--- config.mk ---
export PLATFORM = asap7
export DESIGN_NAME = seg_monitor
export DESIGN_NICKNAME = d
export VERILOG_FILES = /design/src/rtl/seg_monitor.sv
export SDC_FILE = /design/constraint.sdc
export NUM_CORES = 1
export LEC_CHECK = 0
export BUFFER_PORTS_ARGS = -buffer_cell BUFx2_ASAP7_75t_R
export CAP_MARGIN = 5
export CORE_MARGIN = 1.5
export CORE_UTILIZATION = 36
export CORNER = TC
export DETAILED_ROUTE_END_ITERATION = 7
export GPL_ROUTABILITY_DRIVEN = 0
export MAX_ROUTING_LAYER = M5
export SLEW_MARGIN = 20
export SYNTH_ARGS = -nofsm -noshare
export SYNTH_HDL_FRONTEND = slang
export SYNTH_SLANG_ARGS = --single-unit
export TNS_END_PERCENT = 1
--- constraint.sdc ---
# times in ps, capacitances in fF
create_clock -name clk -period 410 [get_ports clk]
set_clock_uncertainty 15 [all_clocks]
set_input_delay 20.5 -clock clk [delete_from_list [all_inputs] [get_ports clk]]
set_output_delay 20.5 -clock clk [all_outputs]
set_load 0.5 [all_outputs]
--- src/rtl/seg_monitor.sv ---
// rtl/seg_monitor.sv - seven-segment receive-side checker with stability filter and sequence check
//
// Purpose:
//   Watches the segment bus, waits for each pattern to sit still for
//   STABLE_CYCLES samples, decodes it back to a hex digit and checks that
//   digits arrive in mod-16 up-count order. Illegal glyphs and sequence
//   breaks are flagged and counted (saturating).
//
// Ports:
//   clk          system clock, rising edge
//   rst          asynchronous active-high reset
//   seg_in[7:0]  segment bus {dp,g,f,e,d,c,b,a}, 1 = lit; dp is ignored
//   clr_err      synchronous clear of err_count (wins over an increment)
//   digit_out    last accepted legal digit
//   digit_valid  1-cycle pulse, new legal digit accepted
//   invalid      1-cycle pulse, stable non-blank pattern is not a hex glyph
//   seq_err      1-cycle pulse, accepted digit is not last+1 mod 16
//   err_count    saturating count of invalid + seq_err events
//   locked       high once the first legal digit has been accepted

module seg_monitor #(
  parameter int STABLE_CYCLES = 4,
  parameter int ERR_W         = 8
) (
  input  logic             clk,
  input  logic             rst,
  input  logic [7:0]       seg_in,
  input  logic             clr_err,
  output logic [3:0]       digit_out,
  output logic             digit_valid,
  output logic             invalid,
  output logic             seq_err,
  output logic [ERR_W-1:0] err_count,
  output logic             locked
);

  localparam logic [7:0] RUN_MAX = 8'(STABLE_CYCLES);

  typedef enum logic [1:0] {
    SETTLE = 2'd0,
    ACCEPT = 2'd1,
    HOLD   = 2'd2
  } state_t;

  state_t     r_state;
  logic [6:0] r_s;
  logic [7:0] r_run;
  logic [6:0] r_last_pat;
  logic [3:0] r_last_dig;

  logic       w_changed;
  logic [7:0] w_run_next;
  logic       w_legal;
  logic [3:0] w_dig;
  logic [3:0] w_expect;
  logic       w_new_pat;
  logic       w_err_event;

  // dp (bit 7) is masked out of the comparison; only {g..a} matter.
  always_comb begin
    w_changed = ((seg_in ^ {1'b0, r_s}) & 8'h7F) != 8'h00;
  end

  // Run length of identical samples, saturating at STABLE_CYCLES.
  always_comb begin
    if (w_changed) begin
      w_run_next = 8'd1;
    end else if (r_run == RUN_MAX) begin
      w_run_next = RUN_MAX;
    end else begin
      w_run_next = r_run + 8'd1;
    end
  end

  // Glyph decoder on the captured pattern.
  always_comb begin
    w_legal = 1'b1;
    w_dig   = 4'h0;
    case (r_s)
      7'h3F: w_dig = 4'h0;
      7'h06: w_dig = 4'h1;
      7'h5B: w_dig = 4'h2;
      7'h4F: w_dig = 4'h3;
      7'h66: w_dig = 4'h4;
      7'h6D: w_dig = 4'h5;
      7'h7D: w_dig = 4'h6;
      7'h07: w_dig = 4'h7;
      7'h7F: w_dig = 4'h8;
      7'h6F: w_dig = 4'h9;
      7'h77: w_dig = 4'hA;
      7'h7C: w_dig = 4'hB;
      7'h39: w_dig = 4'hC;
      7'h5E: w_dig = 4'hD;
      7'h79: w_dig = 4'hE;
      7'h71: w_dig = 4'hF;
      default: w_legal = 1'b0;
    endcase
  end

  // 4-bit add wraps F -> 0, which is the legal rollover.
  always_comb begin
    w_expect = r_last_dig + 4'd1;
  end

  // A pattern equal to the last accepted one (e.g. after a short glitch)
  // is not new and must stay silent; blank is never an event.
  always_comb begin
    w_new_pat   = (r_state == ACCEPT) && (r_s != r_last_pat);
    w_err_event = w_new_pat && (r_s != 7'h00) &&
                  (!w_legal || (locked && (w_dig != w_expect)));
  end

  always_ff @(posedge clk or posedge rst) begin
    if (rst) begin
      r_state     <= SETTLE;
      r_s         <= 7'h00;
      r_run       <= 8'd0;
      r_last_pat  <= 7'h00;
      r_last_dig  <= 4'h0;
      digit_out   <= 4'h0;
      digit_valid <= 1'b0;
      invalid     <= 1'b0;
      seq_err     <= 1'b0;
      err_count   <= '0;
      locked      <= 1'b0;
    end else begin
      r_s         <= seg_in[6:0];
      r_run       <= w_run_next;
      digit_valid <= 1'b0;
      invalid     <= 1'b0;
      seq_err     <= 1'b0;

      case (r_state)
        // Move to ACCEPT on the edge the run reaches its target so the
        // evaluation edge lands STABLE_CYCLES edges after the change.
        SETTLE: begin
          if (w_run_next == RUN_MAX) begin
            r_state <= ACCEPT;
          end
        end

        ACCEPT: begin
          r_state <= HOLD;
          if (w_new_pat) begin
            r_last_pat <= r_s;
            if (r_s != 7'h00) begin
              if (w_legal) begin
                digit_out   <= w_dig;
                digit_valid <= 1'b1;
                r_last_dig  <= w_dig;
                if (!locked) begin
                  locked <= 1'b1;
                end else if (w_dig != w_expect) begin
                  seq_err <= 1'b1;
                end
              end else begin
                invalid <= 1'b1;
              end
            end
          end
        end

        // A change that landed during ACCEPT shows up as a short run
        // rather than a mismatch, so both are treated as leaving HOLD.
        HOLD: begin
          if (w_changed || (r_run != RUN_MAX)) begin
            r_state <= SETTLE;
          end
        end

        default: r_state <= SETTLE;
      endcase

      if (clr_err) begin
        err_count <= '0;
      end else if (w_err_event && (err_count != '1)) begin
        err_count <= err_count + ERR_W'(1);
      end
    end
  end

endmodule

--- asap7_excerpts/config.mk ---
# Some lines of asap7/config.mk
# The design's config.mk overrides what is set with ?=.
export DONT_USE_CELLS          = *x1p*_ASAP7* *xp*_ASAP7*
export DONT_USE_CELLS          += SDF* ICG*
export MIN_ROUTING_LAYER       ?= M2
export MIN_CLK_ROUTING_LAYER   ?= M4
export MAX_ROUTING_LAYER       ?= M7
--- asap7_excerpts/tech.lef ---
# Some lines of asap7/lef/asap7_tech_1x_201209.lef
LAYER M1
  TYPE ROUTING ;
  DIRECTION VERTICAL ;
  PITCH 0.036 ;
  WIDTH 0.018 ;
END M1
LAYER M2
  TYPE ROUTING ;
  DIRECTION HORIZONTAL ;
  WIDTH 0.018 ;
  PITCH 0.045 0.036 ;
END M2
LAYER M3
  TYPE ROUTING ;
  DIRECTION VERTICAL ;
  PITCH 0.036 ;
  WIDTH 0.018 ;
END M3
LAYER M4
  TYPE ROUTING ;
  DIRECTION HORIZONTAL ;
  PITCH 0.048 ;
  WIDTH 0.024 ;
END M4
LAYER M5
  TYPE ROUTING ;
  DIRECTION VERTICAL ;
  PITCH 0.048 ;
  WIDTH 0.024 ;
END M5
LAYER M6
  TYPE ROUTING ;
  DIRECTION HORIZONTAL ;
  PITCH 0.064 ;
  WIDTH 0.032 ;
END M6
LAYER M7
  TYPE ROUTING ;
  DIRECTION VERTICAL ;
  PITCH 0.064 ;
  WIDTH 0.032 ;
  TYPE ROUTING ;
  DIRECTION VERTICAL ;
END M7
# Some lines of asap7/lef/asap7sc7p5t_28_R_1x_220121a.lef
SITE asap7sc7p5t
  CLASS CORE ;
  SIZE 0.054 BY 0.270 ;
END asap7sc7p5t
--- asap7_excerpts/setRC.tcl ---
# Some lines of asap7/setRC.tcl
# kohm/um and fF/um, for estimates until the routed wires are extracted.
set_layer_rc -layer M2 -resistance 4.62311E-02 -capacitance 1.84542E-01
set_layer_rc -layer M3 -resistance 3.63251E-02 -capacitance 1.53955E-01
set_layer_rc -layer M4 -resistance 2.03083E-02 -capacitance 1.89434E-01
set_layer_rc -layer M5 -resistance 1.93005E-02 -capacitance 1.71593E-01
set_layer_rc -layer M6 -resistance 1.18619E-02 -capacitance 1.76146E-01
set_layer_rc -layer M7 -resistance 1.25311E-02 -capacitance 1.47030E-01
set_wire_rc -signal -resistance 3.23151E-02 -capacitance 1.73323E-01
set_wire_rc -clock -resistance 5.13971E-02 -capacitance 1.44549E-01
--- asap7_excerpts/cells.lib ---
/* Excerpt of the cell library that the flow read, with its values unchanged. It holds, for a
   selection of cell families, the type with the most instances after synthesis of the first run. It
   also covers part of the worst setup path after synthesis of the first run. Delay tables are given
   for some arcs of that path, cut to the rows and columns near its slews and loads. Of an arc's
   conditions, only those that set its delay on the path are kept. All files have the units and
   conditions of the first. Other cells, attributes and tables are omitted. */
/* asap7/lib/NLDM/asap7sc7p5t_AO_RVT_TT_nldm_211120.lib.gz */
library (asap7sc7p5t_AO_RVT_TT_nldm_211120) {
  delay_model : table_lookup;
  capacitive_load_unit (1,ff);
  leakage_power_unit : "1pW";
  time_unit : "1ps";
  voltage_unit : "1V";
  input_threshold_pct_fall : 50;
  input_threshold_pct_rise : 50;
  nom_temperature : 25;
  nom_voltage : 0.7;
  output_threshold_pct_fall : 50;
  output_threshold_pct_rise : 50;
  slew_lower_threshold_pct_fall : 10;
  slew_lower_threshold_pct_rise : 10;
  slew_upper_threshold_pct_fall : 90;
  slew_upper_threshold_pct_rise : 90;
  operating_conditions (PVT_0P7V_25C) {
    process : 1;
    temperature : 25;
    voltage : 0.7;
  }
  lu_table_template (delay_template_7x7_x1) {
    variable_1 : input_net_transition;
    variable_2 : total_output_net_capacitance;
  }
  cell (AO21x1_ASAP7_75t_R) {
    area : 0.08748;
    leakage_power () {
      value : 121.333;
    }
    pin (Y) {
      direction : output;
      function : "(A1 * A2) + (B)";
    }
    pin (A1) {
      direction : input;
      capacitance : 0.556025;
      rise_capacitance : 0.556025;
      fall_capacitance : 0.547479;
    }
    pin (A2) {
      direction : input;
      capacitance : 0.57002;
      rise_capacitance : 0.57002;
      fall_capacitance : 0.56961;
    }
    pin (B) {
      direction : input;
      capacitance : 0.570737;
      rise_capacitance : 0.56451;
      fall_capacitance : 0.570737;
    }
  }
  cell (AOI211x1_ASAP7_75t_R) {
    area : 0.17496;
    pin (Y) {
      direction : output;
      function : "(!A1 * !B * !C) + (!A2 * !B * !C)";
      timing () {
        related_pin : "B";
        timing_sense : negative_unate;
        timing_type : combinational;
        when : "(!A1 * A2 * !C)";
        cell_rise (delay_template_7x7_x1) {
          index_1 ("5, 10, 20");
          index_2 ("1.44, 2.88");
          values ( \
            "17.1978, 25.5818", \
            "18.4741, 26.8964", \
            "21.0094, 29.4314" \
          );
        }
      }
    }
    pin (A1) {
      direction : input;
      capacitance : 0.821352;
      rise_capacitance : 0.813361;
      fall_capacitance : 0.821352;
    }
    pin (A2) {
      direction : input;
      capacitance : 0.905058;
      rise_capacitance : 0.889274;
      fall_capacitance : 0.905058;
    }
    pin (B) {
      direction : input;
      capacitance : 0.880672;
      rise_capacitance : 0.866963;
      fall_capacitance : 0.880672;
    }
    pin (C) {
      direction : input;
      capacitance : 0.96419;
      rise_capacitance : 0.96419;
      fall_capacitance : 0.96351;
    }
  }
}
/* asap7/lib/NLDM/asap7sc7p5t_INVBUF_RVT_TT_nldm_220122.lib.gz */
library (asap7sc7p5t_INVBUF_RVT_TT_nldm_211120) {
  lu_table_template (delay_template_7x7_x1) {
    variable_1 : input_net_transition;
    variable_2 : total_output_net_capacitance;
  }
  cell (BUFx6f_ASAP7_75t_R) {
    area : 0.1458;
    pin (Y) {
      direction : output;
      function : "A";
      timing () {
        related_pin : "A";
        timing_sense : positive_unate;
        timing_type : combinational;
        cell_fall (delay_template_7x7_x1) {
          index_1 ("10, 20, 40");
          index_2 ("5.76, 11.52");
          values ( \
            "19.9362, 23.7036", \
            "23.4789, 27.2467", \
            "29.6023, 33.501" \
          );
        }
      }
    }
    pin (A) {
      direction : input;
      capacitance : 1.20287;
      rise_capacitance : 1.20169;
      fall_capacitance : 1.20287;
    }
  }
  cell (INVx1_ASAP7_75t_R) {
    area : 0.04374;
    leakage_power () {
      value : 51.1588;
    }
    pin (Y) {
      direction : output;
      function : "!A";
    }
    pin (A) {
      direction : input;
      capacitance : 0.619928;
      rise_capacitance : 0.619928;
      fall_capacitance : 0.619647;
    }
  }
}
/* asap7/lib/NLDM/asap7sc7p5t_OA_RVT_TT_nldm_211120.lib.gz */
library (asap7sc7p5t_OA_RVT_TT_nldm_211120) {
  lu_table_template (delay_template_7x7_x1) {
    variable_1 : input_net_transition;
    variable_2 : total_output_net_capacitance;
  }
  cell (OA211x2_ASAP7_75t_R) {
    area : 0.11664;
    pin (Y) {
      direction : output;
      function : "(A1 * B * C) + (A2 * B * C)";
      timing () {
        related_pin : "B";
        timing_sense : positive_unate;
        timing_type : combinational;
        when : "(A1 * A2 * C)";
        cell_fall (delay_template_7x7_x1) {
          index_1 ("10, 20");
          index_2 ("1.44, 2.88, 5.76");
          values ( \
            "36.8354, 40.8781, 47.2683", \
            "40.1358, 44.159, 50.5925" \
          );
        }
      }
    }
    pin (A1) {
      direction : input;
      capacitance : 0.488092;
      rise_capacitance : 0.483123;
      fall_capacitance : 0.488092;
    }
    pin (A2) {
      direction : input;
      capacitance : 0.516908;
      rise_capacitance : 0.516651;
      fall_capacitance : 0.516908;
    }
    pin (B) {
      direction : input;
      capacitance : 0.393812;
      rise_capacitance : 0.393812;
      fall_capacitance : 0.387549;
    }
    pin (C) {
      direction : input;
      capacitance : 0.404454;
      rise_capacitance : 0.404454;
      fall_capacitance : 0.395856;
    }
  }
}
/* asap7/lib/NLDM/asap7sc7p5t_SEQ_RVT_TT_nldm_220123.lib */
library (asap7sc7p5t_SEQ_RVT_TT_nldm_220123) {
  cell (DFFASRHQNx1_ASAP7_75t_R) {
    area : 0.37908;
    leakage_power () {
      value : 288.555;
    }
    pin (QN) {
      direction : output;
      function : "IQN";
    }
    pin (CLK) {
      direction : input;
      capacitance : 0.462899;
      rise_capacitance : 0.462899;
      fall_capacitance : 0.461096;
    }
    pin (D) {
      direction : input;
      capacitance : 0.561679;
      rise_capacitance : 0.561679;
      fall_capacitance : 0.558755;
    }
    pin (RESETN) {
      direction : input;
      capacitance : 0.73979;
      rise_capacitance : 0.73979;
      fall_capacitance : 0.737324;
    }
    pin (SETN) {
      direction : input;
      capacitance : 1.07945;
      rise_capacitance : 1.07724;
      fall_capacitance : 1.07945;
    }
    ff (IQN,IQNN) {
      clear : "!SETN";
      clocked_on : "CLK";
      next_state : "!D";
      preset : "!RESETN";
    }
  }
}
/* asap7/lib/NLDM/asap7sc7p5t_SIMPLE_RVT_TT_nldm_211120.lib.gz */
library (asap7sc7p5t_SIMPLE_RVT_TT_nldm_211120) {
  lu_table_template (delay_template_7x7_x1) {
    variable_1 : input_net_transition;
    variable_2 : total_output_net_capacitance;
  }
  cell (AND3x4_ASAP7_75t_R) {
    area : 0.20412;
    pin (Y) {
      direction : output;
      function : "(A * B * C)";
      timing () {
        related_pin : "C";
        timing_sense : positive_unate;
        timing_type : combinational;
        cell_fall (delay_template_7x7_x1) {
          index_1 ("20, 40");
          index_2 ("2.88, 5.76");
          values ( \
            "32.6941, 36.2217", \
            "40.268, 43.7682" \
          );
        }
      }
    }
    pin (A) {
      direction : input;
      capacitance : 0.994911;
      rise_capacitance : 0.993495;
      fall_capacitance : 0.994911;
    }
    pin (B) {
      direction : input;
      capacitance : 0.952843;
      rise_capacitance : 0.952843;
      fall_capacitance : 0.916372;
    }
    pin (C) {
      direction : input;
      capacitance : 0.984791;
      rise_capacitance : 0.984791;
      fall_capacitance : 0.947261;
    }
  }
  cell (NAND2x1_ASAP7_75t_R) {
    area : 0.08748;
    pin (Y) {
      direction : output;
      function : "(!A) + (!B)";
      timing () {
        related_pin : "B";
        timing_sense : negative_unate;
        timing_type : combinational;
        cell_fall (delay_template_7x7_x1) {
          index_1 ("40, 80, 160");
          index_2 ("0.72, 1.44, 2.88");
          values ( \
            "12.9037, 16.8992, 23.1671", \
            "15.9811, 21.3879, 30.0204", \
            "19.2702, 26.6206, 38.4652" \
          );
        }
      }
    }
    pin (A) {
      direction : input;
      capacitance : 0.990183;
      rise_capacitance : 0.990183;
      fall_capacitance : 0.953971;
    }
    pin (B) {
      direction : input;
      capacitance : 0.990331;
      rise_capacitance : 0.988843;
      fall_capacitance : 0.990331;
    }
  }
  cell (NOR2x1_ASAP7_75t_R) {
    area : 0.08748;
    pin (Y) {
      direction : output;
      function : "(!A * !B)";
      timing () {
        related_pin : "B";
        timing_sense : negative_unate;
        timing_type : combinational;
        cell_fall (delay_template_7x7_x1) {
          index_1 ("40, 80");
          index_2 ("2.88, 5.76");
          values ( \
            "26.2043, 36.3938", \
            "35.1044, 48.7026" \
          );
        }
      }
    }
    pin (A) {
      direction : input;
      capacitance : 1.00136;
      rise_capacitance : 0.963743;
      fall_capacitance : 1.00136;
    }
    pin (B) {
      direction : input;
      capacitance : 1.01718;
      rise_capacitance : 1.01718;
      fall_capacitance : 1.01471;
    }
  }
  cell (OR4x1_ASAP7_75t_R) {
    area : 0.10206;
    pin (Y) {
      direction : output;
      function : "(A) + (B) + (C) + (D)";
      timing () {
        related_pin : "D";
        timing_sense : positive_unate;
        timing_type : combinational;
        cell_fall (delay_template_7x7_x1) {
          index_1 ("10, 20, 40");
          index_2 ("0.72, 1.44, 2.88");
          values ( \
            "37.6846, 41.7428, 48.3407", \
            "39.549, 43.6281, 50.2253", \
            "42.9612, 47.0284, 53.5922" \
          );
        }
      }
    }
    pin (A) {
      direction : input;
      capacitance : 0.596175;
      rise_capacitance : 0.596175;
      fall_capacitance : 0.592498;
    }
    pin (B) {
      direction : input;
      capacitance : 0.551855;
      rise_capacitance : 0.541074;
      fall_capacitance : 0.551855;
    }
    pin (C) {
      direction : input;
      capacitance : 0.547777;
      rise_capacitance : 0.537029;
      fall_capacitance : 0.547777;
    }
    pin (D) {
      direction : input;
      capacitance : 0.567232;
      rise_capacitance : 0.554792;
      fall_capacitance : 0.567232;
    }
  }
}
# --- Cells and area after synthesis of the first run, for the excerpt's cell types ---
synth_cells_by_type:
  columns: ["lib_cell", "n", "total_area_um2"]
  rows:
  - ["DFFASRHQNx1", 40, 15.163]
  - ["INVx1", 35, 1.531]
  - ["AO21x1", 23, 2.012]
  - ["NAND2x1", 16, 1.400]
  - ["NOR2x1", 11, 0.962]
  - ["OR4x1", 7, 0.714]
  - ["AOI211x1", 5, 0.875]
  - ["BUFx6f", 5, 0.729]
  - ["OA211x2", 5, 0.583]
  - ["AND3x4", 1, 0.204]
  - ["types not in the excerpt (30)", 134, 15.426]
  - ["total", 282, 39.599]

# --- Worst setup path after synthesis of the first run, arc by arc ---
# No wires, ideal clock.
synth_launch:
  path_type: "reg2reg"
  launch_clk_at_ps: 0.0
synth_path_arcs:
  columns: ["lib_cell", "pins", "edges", "in_slew_ps", "load_fF", "arc_delay_ps"]
  rows:
  - ["DFFASRHQNx1", "CLK -> QN", "rise -> rise", 0.0, 4.42, 70.8]
  - ["NOR2x1", "B -> Y", "rise -> fall", 52.1, 4.10, 33.7]
  - ["AND3x4", "C -> Y", "fall -> fall", 39.6, 4.06, 41.5]
  - ["AOI211x1", "B -> Y", "fall -> rise", 14.2, 2.82, 27.6]
  - ["NAND2x1", "B -> Y", "rise -> fall", 45.1, 1.68, 18.6]
  - ["OR4x1", "D -> Y", "fall -> fall", 22.0, 1.20, 42.6]
  - ["BUFx6f", "A -> Y", "fall -> fall", 17.6, 6.02, 22.8]
  - ["OR3x1", "C -> Y", "fall -> fall", 11.6, 0.95, 30.6]
  - ["OA211x2", "B -> Y", "fall -> fall", 14.4, 2.40, 41.0]
  - ["NOR3x2", "C -> Y", "fall -> rise", 18.9, 0.56, 13.9]
synth_capture:
  arrival_ps: 343.1
  required_ps: 372.7
  setup_slack_ps: 29.6

==> impl_metrics.env, run 1 <==
export IMPL_num_rows=38
export IMPL_grt_pass1_vias=2773
export IMPL_max_freq_mhz=2517
export IMPL_syn_inst=282
export IMPL_io_pins=27
export IMPL_clkLatencyLatePin_ps=56
export IMPL_cts_root_buf="BUFx2"
export IMPL_post_place_ws_ps=18.40
export IMPL_synth_top_area_frac=0.3829
export IMPL_routed_wl_um=769
export IMPL_vias_per_cell=6.061
export IMPL_synth_seq_cells=40
export IMPL_ys_top_cells_by_area="DFFASRHQNx1 38%, XOR2x2 6.9%, AO21x1 5.1%"
export IMPL_die_area_um2=181.9
export IMPL_slew_headroom=0.6081
export IMPL_h_tree_depth=2
export IMPL_status="completed"
export IMPL_path_class="register to register"
export IMPL_clock_sinks=40
export IMPL_vias=2861
export IMPL_tightest_slew_ps=125.4
export IMPL_crit_path_start_kind="register"
export IMPL_area_growth_pct=23.97
export IMPL_antenna_left=0
export IMPL_die_height_um=13.49
export IMPL_cts_buffers=5
export IMPL_fin_util=0.4591
export IMPL_insertedDiodeCount=0
export IMPL_cts_resized=0
export IMPL_maxCapViolCount=0
export IMPL_cts_buffer_depth=2
export IMPL_required_ps=434
export IMPL_avgSynthCellArea_um2=0.1404
export IMPL_rsz0062_at_grt="false"
export IMPL_end_kind="register"
export IMPL_finalSetupTns_ps=0
export IMPL_clk_pin_slew_worst_paths_ps=41
export IMPL_coreArea_um2=106.9
export IMPL_synth_most_common_cell="DFFASRHQNx1"
export IMPL_final_cell_count_no_fill=472
export IMPL_drt_iter0_markers=62
export IMPL_peakVddDrop_uv=1607
export IMPL_drt_wirelength_per_cell_um=1.629
export IMPL_final_nets=406
export IMPL_grt_max_degree=41
export IMPL_seq_area_frac_synth=0.3829
export IMPL_grt_pass1_wl_um=1277
export IMPL_finalSetupViolCount=0
export IMPL_leakage_nw=38.61
export IMPL_critPathArrivalTime_ps=421
export IMPL_synth_largest_area_cell="DFFASRHQNx1"
export IMPL_firstDrtPassIters=3
export IMPL_drive_gt1_frac=0.3914
export IMPL_synth_area_um2=39.60
export IMPL_io_buffers=25
export IMPL_crit_fanout=8
export IMPL_place_inst=430
export IMPL_setup_ws_ps=12.63
export IMPL_post_route_drc_count=0
export IMPL_ys_warn_count=1
export IMPL_track_usage=0.06816
export IMPL_period_minus_slack_ps=397.4
export IMPL_fp_dieW_um=13.49
export IMPL_ys_types=40
export IMPL_overflow=0
export IMPL_initial_core_util=0.3703
export IMPL_period_share=0.9692
export IMPL_cts_tree="done"
export IMPL_finalMaxSlewViolations=0
export IMPL_hold_path_class="primary input to async pin"
export IMPL_ys_flop_type="DFFASRHQNx1"
export IMPL_synthTopCellsByCount="40 x DFFASRHQNx1, 35 x INVx1, 23 x AO21x1, 18 x OR3x1, 17 x XOR2x2"
export IMPL_async_reset_ff_frac=1.000
export IMPL_hold_violations=0
export IMPL_place_hpwl_um=571.4
export IMPL_powerDensity_nw_per_um2=3504
[per-stage QoR]
| step | hold WS, ps | total power [mW] | cell area (um2) |
|---|---|---|---|
| floorplan | -4.876 | 0.09886 | 41.31 |
| global placement | 13.30 | 0.1046 | 45.88 |
| detailed placement | 13.38 | 0.1047 | 45.88 |
| CTS | 3.702 | 0.1718 | 48.92 |
| global route | 7.166 | 0.1776 | 49.09 |
| finish | 1.054 | 0.1720 | 49.09 |
[flip-flops by register name, summed over array words and instances (netlist names)]
| register | flops |
|---|---|
| r_state | 2 |
| digit_valid | 1 |
| r_run | 8 |
| err_count | 8 |
| invalid | 1 |
| locked | 1 |
| r_s | 7 |
| r_last_dig | 4 |
| seq_err | 1 |
| r_last_pat | 7 |
[report_power, final]
part           switching, mW  internal, mW
sequential           0.00151        0.0688
combinational         0.0198        0.0176
clock                 0.0400        0.0242
total                 0.0614         0.111
[critical path, cell delays in order (launching register included)]
cell,delay (ps)
DFFASRHQNx1,76
BUFx3,33
XOR2x2,35
OR3x1,19
OA211x2,32
OAI21x1,22
OR4x1,52
OR3x1,35
OA211x2,42
NOR3x2,14
[repair_timing]
item                       CTS  global route
setup endpoints to repair    0             1
hold buffers                32             0
setup buffers                0             2
hold endpoints to repair    54             0
[cells in the final DEF, fill, tap and decap left out, types with 6 or more instances in the layout]
cell	count
NOR2x1	11
BUFx3	17
OR3x1	18
NAND2x1	16
AO21x1	23
DFFASRHQNx1	40
AOI21x1	6
XOR2x2	17
INVx1	35
TIEHIx1	40
OA21x2	14
BUFx2	63
AND3x1	13
AND4x1	8
OR2x2	7
OR4x1	7
AND2x2	8
[cells by family after synthesis]
family | count (synthesis) | synth area share
simple gates | 109 | 0.2736
compound gates | 64 | 0.1823
buf+inv | 47 | 0.07437
flops | 40 | 0.3829
xor+xnor | 21 | 0.08579
other cells | 1 | 0.001105
[final timing paths]
| check | start | to | slack (ps) | cells after the start |
|---|---|---|---|---|
| setup / recovery | r_s[0]$_DFF_PP0_ | err_count[2]$_DFFE_PP0P_ | 13 | 9 |
| hold / removal | rst | err_count[5]$_DFFE_PP0P_ | 1 | 4 |
| setup reg to reg | r_s[0]$_DFF_PP0_ | err_count[2]$_DFFE_PP0P_ | 13 | 9 |
| hold reg to reg | r_last_pat[5]$_DFFE_PP0P_ | r_last_pat[5]$_DFFE_PP0P_ | 56 | 2 |
| max in group asynchronous | rst | r_last_pat[6]$_DFFE_PP0P_ | 343 | 4 |
| min in group clk | clr_err | err_count[2]$_DFFE_PP0P_ | 11 | 5 |
[cell type report]
class                           count  area (um2)
Multi-Input combinational cell    194       21.45
Timing Repair Buffer               78       6.226
Inverter                           36       1.589
Fill cell                         562       57.84
Clock inverter                      1     0.08748
Tie cell                           40       1.750
Tap cell                           76       2.216
Clock buffer                        7      0.6124
Sequential cell                    40       15.16
[metal layers]
| metal | vias up | routed length (um) | GRT usage |
|---|---|---|---|
| M1 | 1160 | - | - |
| M2 | 1573 | 325 | 0.1193 |
| M3 | 107 | 385 | 0.1093 |
| M4 | 21 | 40 | 0.01443 |
| M5 | 0 | 17 | 0.01011 |
| M6 | 0 | 0 | - |
| M7 | - | 0 | - |
Power figures use the tool's default switching activity.
==> inputs of run 2 (changes only) <==
PLACE_DENSITY_LB_ADDON = 0.3   (was unset)
clock period = 360 ps   (was 410 ps; I/O delays follow)
==> impl_metrics.env, run 2 (synthesis gave the netlist of run 1 again) <==
export IMPL_end_kind="register"
export IMPL_drt_wirelength_per_cell_um=1.597
export IMPL_finalSetupViolCount=11
export IMPL_reg_top3="err_count x8, r_run x8"
export IMPL_area_growth_pct=31.85
export IMPL_hold_path_class="primary input to register"
export IMPL_track_usage=0.07338
export IMPL_powerDensity_nw_per_um2=3932
export IMPL_final_nets=440
export IMPL_num_rows=38
export IMPL_grt_pass1_wl_um=1366
export IMPL_critPathMaxStageDelay_ps=81
export IMPL_period_minus_slack_ps=384.9
export IMPL_clock_sinks=40
export IMPL_clkLatencyLatePin_ps=56
export IMPL_place_area_um2=48.51
export IMPL_multiInputGateArea_um2=21.56
export IMPL_max_freq_mhz=2598
export IMPL_rsz0062_at_grt="true"
export IMPL_grt_pass1_vias=3008
export IMPL_cts_buffers=5
export IMPL_coreArea_um2=106.9
export IMPL_firstDrtPassIters=4
export IMPL_place_inst=460
export IMPL_required_ps=386
export IMPL_grt_max_degree=41
export IMPL_path_cells="BUFx3 > NOR3x1 > AND4x1 > OR3x1 > OA31x2 > AOI211x1 > AO21x2 > AO21x1 > AND3x2"
export IMPL_maxCapViolCount=0
export IMPL_die_height_um=13.49
export IMPL_die_area_um2=181.9
export IMPL_slew_headroom=0.6182
export IMPL_cp_slowest_cell="DFFASRHQNx1"
export IMPL_fp_dieW_um=13.49
export IMPL_min_to="err_count[2]$_DFFE_PP0P_"
export IMPL_io_pins=27
export IMPL_worstReg2RegStart="r_s[4]$_DFF_PP0_"
export IMPL_place_hpwl_um=603.4
export IMPL_antenna_left=0
export IMPL_drive_gt1_frac=0.4488
export IMPL_timing_rr_end="err_count[3]$_DFFE_PP0P_"
export IMPL_hold_violations=0
export IMPL_status="finished with violations"
export IMPL_insertedDiodeCount=0
export IMPL_overflow=0
export IMPL_crit_path_start_kind="register"
export IMPL_setup_ws_ps=-24.94
export IMPL_final_cell_count_no_fill=506
export IMPL_cts_root_buf="BUFx2"
export IMPL_final_cell_mix="64 x BUFx2, 50 x BUFx3, 40 x DFFASRHQNx1, 40 x TIEHIx1, 33 x INVx1"
export IMPL_drt_iter0_markers=66
export IMPL_period_share=1.069
export IMPL_leakage_nw=43.89
export IMPL_path_class="register to register"
export IMPL_violations="negative setup slack"
export IMPL_finalSetupTns_ps=-153.3
export IMPL_vias_per_cell=5.970
export IMPL_ff2ff_path_depth=9
export IMPL_peakVddDrop_uv=1611
export IMPL_fin_util=0.4883
export IMPL_min_from="clr_err"
export IMPL_post_place_ws_ps=-30.13
export IMPL_vias=3021
export IMPL_crit_fanout=8
export IMPL_cts_tree="done"
export IMPL_rrSetupSlack_ps=-25
export IMPL_finalMaxSlewViolations=0
export IMPL_final_common_cell="BUFx2"
export IMPL_routed_wl_um=808
export IMPL_tightest_slew_ps=122.2
export IMPL_finish_instance_area_um2=52.21
export IMPL_cts_buffer_depth=2
export IMPL_min_path_cells=5
export IMPL_ff_latch_area_um2=15.16
export IMPL_io_buffers=25
export IMPL_post_route_drc_count=0
export IMPL_clk_pin_slew_worst_paths_ps=41
export IMPL_holdWs_ps=8.777
export IMPL_h_tree_depth=2
export IMPL_initial_core_util=0.3703
export IMPL_total_power_mw=0.2053
export IMPL_fillers=570
export IMPL_critPathArrivalTime_ps=411
[run 2: final cells by class]
class,instances,area share
flip-flops and latches,40,0.2904
clock buffers,7,0.01229
tie cells,40,0.03351
well taps,76,0.04245
multi-input cells,194,0.4130
clock inverters,1,0.001396
repair buffers,112,0.1759
inverters,36,0.03100
[run 2: how the worst max path moves through the flow]
stage / start / end / slack, ps / cells after the start
5_1_grt: r_s[4]$_DFF_PP0_ / err_count[3]$_DFFE_PP0P_ / -37 / 9
2_1_floorplan: r_s[1]$_DFF_PP0_ / err_count[2]$_DFFE_PP0P_ / -20 / 9
3_3_place_gp: r_s[1]$_DFF_PP0_ / err_count[3]$_DFFE_PP0P_ / -28 / 8
6_report: r_s[4]$_DFF_PP0_ / err_count[3]$_DFFE_PP0P_ / -25 / 9
3_5_place_dp: r_s[1]$_DFF_PP0_ / err_count[3]$_DFFE_PP0P_ / -30 / 8
4_1_cts: r_s[4]$_DFF_PP0_ / err_count[3]$_DFFE_PP0P_ / -24 / 9
[run 2: timing repair]
action	CTS	global route
endpoints found under the setup margin	14	14
pin swaps	17	1
hold buffers	33	0
gates resized for setup	4	0
hold endpoints to repair	55	0
setup buffers	5	0
[run 2: where the power goes]
part	leakage, nW	internal [mW]	switching, mW
combinational	37.1	0.0247	0.0244
sequential	5.95	0.0784	0.00146
clock	0.793	0.0296	0.0467
total	43.9	0.133	0.0725
[run 2: metal layers]
layer	vias to the layer above	wire length, um	GRT usage
M1	1228	-	-
M2	1669	339	0.1247
M3	108	406	0.1212
M4	16	45	0.01421
M5	0	17	0.01190
M6	0	0	-
M7	-	0	-
[run 2: critical path: cells and delay by family, from the launching register on]
family          cells  cell delay (ps)
flops               1               81
buf+inv             1               35
compound gates      4              125
simple gates        4              110
==> inputs of run 3 (changes only) <==
CORE_UTILIZATION = 50   (was 36)
==> impl_metrics.env, run 3 (synthesis gave the netlist of run 1 again) <==
export IMPL_status="finished with violations"
export IMPL_violations="negative setup slack"
export IMPL_cts_root_buf="BUFx2"
export IMPL_peakVddDrop_uv=1667
export IMPL_fp_dieW_um=11.90
export IMPL_multiInputGateArea_um2=21.59
export IMPL_min_path_cells=5
export IMPL_initial_core_util=0.5175
export IMPL_grt_max_degree=41
export IMPL_hold_violations=0
export IMPL_drt_wirelength_per_cell_um=1.607
export IMPL_clk_pin_slew_worst_paths_ps=43
export IMPL_end_kind="register"
export IMPL_min_from="clr_err"
export IMPL_timing_rr_end="err_count[3]$_DFFE_PP0P_"
export IMPL_vias=3078
export IMPL_die_area_um2=141.6
export IMPL_track_usage=0.09171
export IMPL_rsz0062_at_grt="true"
export IMPL_clkLatencyLatePin_ps=57
export IMPL_powerDensity_nw_per_um2=3808
export IMPL_post_place_ws_ps=-23.99
export IMPL_holdWs_ps=9.574
export IMPL_crit_fanout=7
export IMPL_reg_top3="err_count x8, r_run x8"
export IMPL_period_share=1.096
export IMPL_routed_wl_um=797
export IMPL_ff2ff_path_depth=8
export IMPL_cts_buffers=5
export IMPL_path_class="register to register"
export IMPL_coreArea_um2=76.52
export IMPL_required_ps=385
export IMPL_area_growth_pct=31.41
export IMPL_fillers=407
export IMPL_insertedDiodeCount=0
export IMPL_final_nets=442
export IMPL_final_common_cell="BUFx2"
export IMPL_antenna_left=0
export IMPL_maxCapViolCount=0
export IMPL_overflow=0
export IMPL_finalSetupViolCount=12
export IMPL_firstDrtPassIters=4
export IMPL_cts_buffer_depth=2
export IMPL_grt_pass1_wl_um=1303
export IMPL_grt_pass1_vias=2885
export IMPL_critPathArrivalTime_ps=420
export IMPL_post_route_drc_count=0
export IMPL_max_freq_mhz=2535
export IMPL_io_pins=27
export IMPL_place_hpwl_um=572.7
export IMPL_finalMaxSlewViolations=0
export IMPL_total_power_mw=0.1982
export IMPL_cts_tree="done"
export IMPL_final_cell_mix="63 x BUFx2, 51 x BUFx3, 40 x DFFASRHQNx1, 40 x TIEHIx1, 34 x INVx1"
export IMPL_crit_path_start_kind="register"
export IMPL_io_buffers=25
export IMPL_h_tree_depth=2
export IMPL_setup_ws_ps=-34.41
export IMPL_die_height_um=11.90
export IMPL_worstReg2RegStart="r_s[3]$_DFF_PP0_"
export IMPL_vias_per_cell=6.206
export IMPL_rrSetupSlack_ps=-34
export IMPL_num_rows=32
export IMPL_period_minus_slack_ps=394.4
export IMPL_tightest_slew_ps=120.5
export IMPL_clock_sinks=40
export IMPL_leakage_nw=44.17
export IMPL_min_to="err_count[2]$_DFFE_PP0P_"
export IMPL_hold_path_class="primary input to register"
export IMPL_drt_iter0_markers=109
export IMPL_drive_gt1_frac=0.4537
export IMPL_slew_headroom=0.6233
export IMPL_ff_latch_area_um2=15.16
[run 3: changes by cell type in the layout (fill, tap and decap cells not counted), sizes merged]
cell,delta
INV,+2
[run 3: final cells by class]
class                      count  share of cell area
multi-input combinational    194              0.4150
sequential                    40              0.2914
timing repair buffer         114              0.1810
tap                           64             0.03586
tie                           40             0.03362
inverter                      36             0.03082
clock buffer                   5            0.007005
clock inverter                 3            0.005324
[run 3: how the worst max path moves through the flow]
stage                                 from                        to  slack, ps  cells past startpoint
final                     r_s[3]$_DFF_PP0_  err_count[3]$_DFFE_PP0P_        -34                      8
after global routing      r_s[3]$_DFF_PP0_  err_count[3]$_DFFE_PP0P_        -40                      8
after CTS                 r_s[4]$_DFF_PP0_  err_count[3]$_DFFE_PP0P_        -25                      9
after detailed placement  r_s[5]$_DFF_PP0_  err_count[3]$_DFFE_PP0P_        -24                      9
after global placement    r_s[5]$_DFF_PP0_  err_count[2]$_DFFE_PP0P_        -21                      9
after floorplan           r_s[1]$_DFF_PP0_  err_count[2]$_DFFE_PP0P_        -20                      9
[run 3: repair_timing]
item	4_1_cts	5_1_grt
hold buffers	33	0
setup buffers	3	2
endpoints found under the setup margin	14	14
pin swaps	12	12
resized for setup	1	4
hold endpoints to repair	55	0
[run 3: worst max-delay path, cell delays in order, from the launching register on]
cell and delay, ps:
DFFASRHQNx1 92, AND4x2 54, AND3x4 34, AOI211x1 20, NAND3x1 30, AND4x2 46, AO21x2 33, AO21x1 24
AND3x2 28
[run 3: layer usage]
layer / track usage / wire length [um] / share of wire
M5: 0.01512 / 18 / 0.023
M3: 0.1547 / 427 / 0.54
M4: 0.01554 / 63 / 0.079
M2: 0.1540 / 288 / 0.36
M6: - / 0 / 0
M7: - / 0 / 0
[run 3: through the flow]
stage / setup TNS [ps] / area [um2] / std cells / util
after floorplan: -34.60 / 41.36 / 321 / -
after global placement: -116.9 / 48.33 / 450 / 0.6317
after detailed placement: -153.5 / 48.33 / 450 / 0.6317
after CTS: -171.8 / 51.76 / 494 / 0.6764
after global routing: -317.6 / 52.04 / 496 / 0.6801
final: -227.6 / 52.04 / 496 / 0.6801
[run 3: power by group]
part           total, mW  leakage (nW)  internal, mW  switching (mW)
Combinational     0.0495          37.5        0.0252          0.0243
Sequential        0.0804          5.95        0.0783         0.00204
Clock             0.0683         0.674        0.0188          0.0495
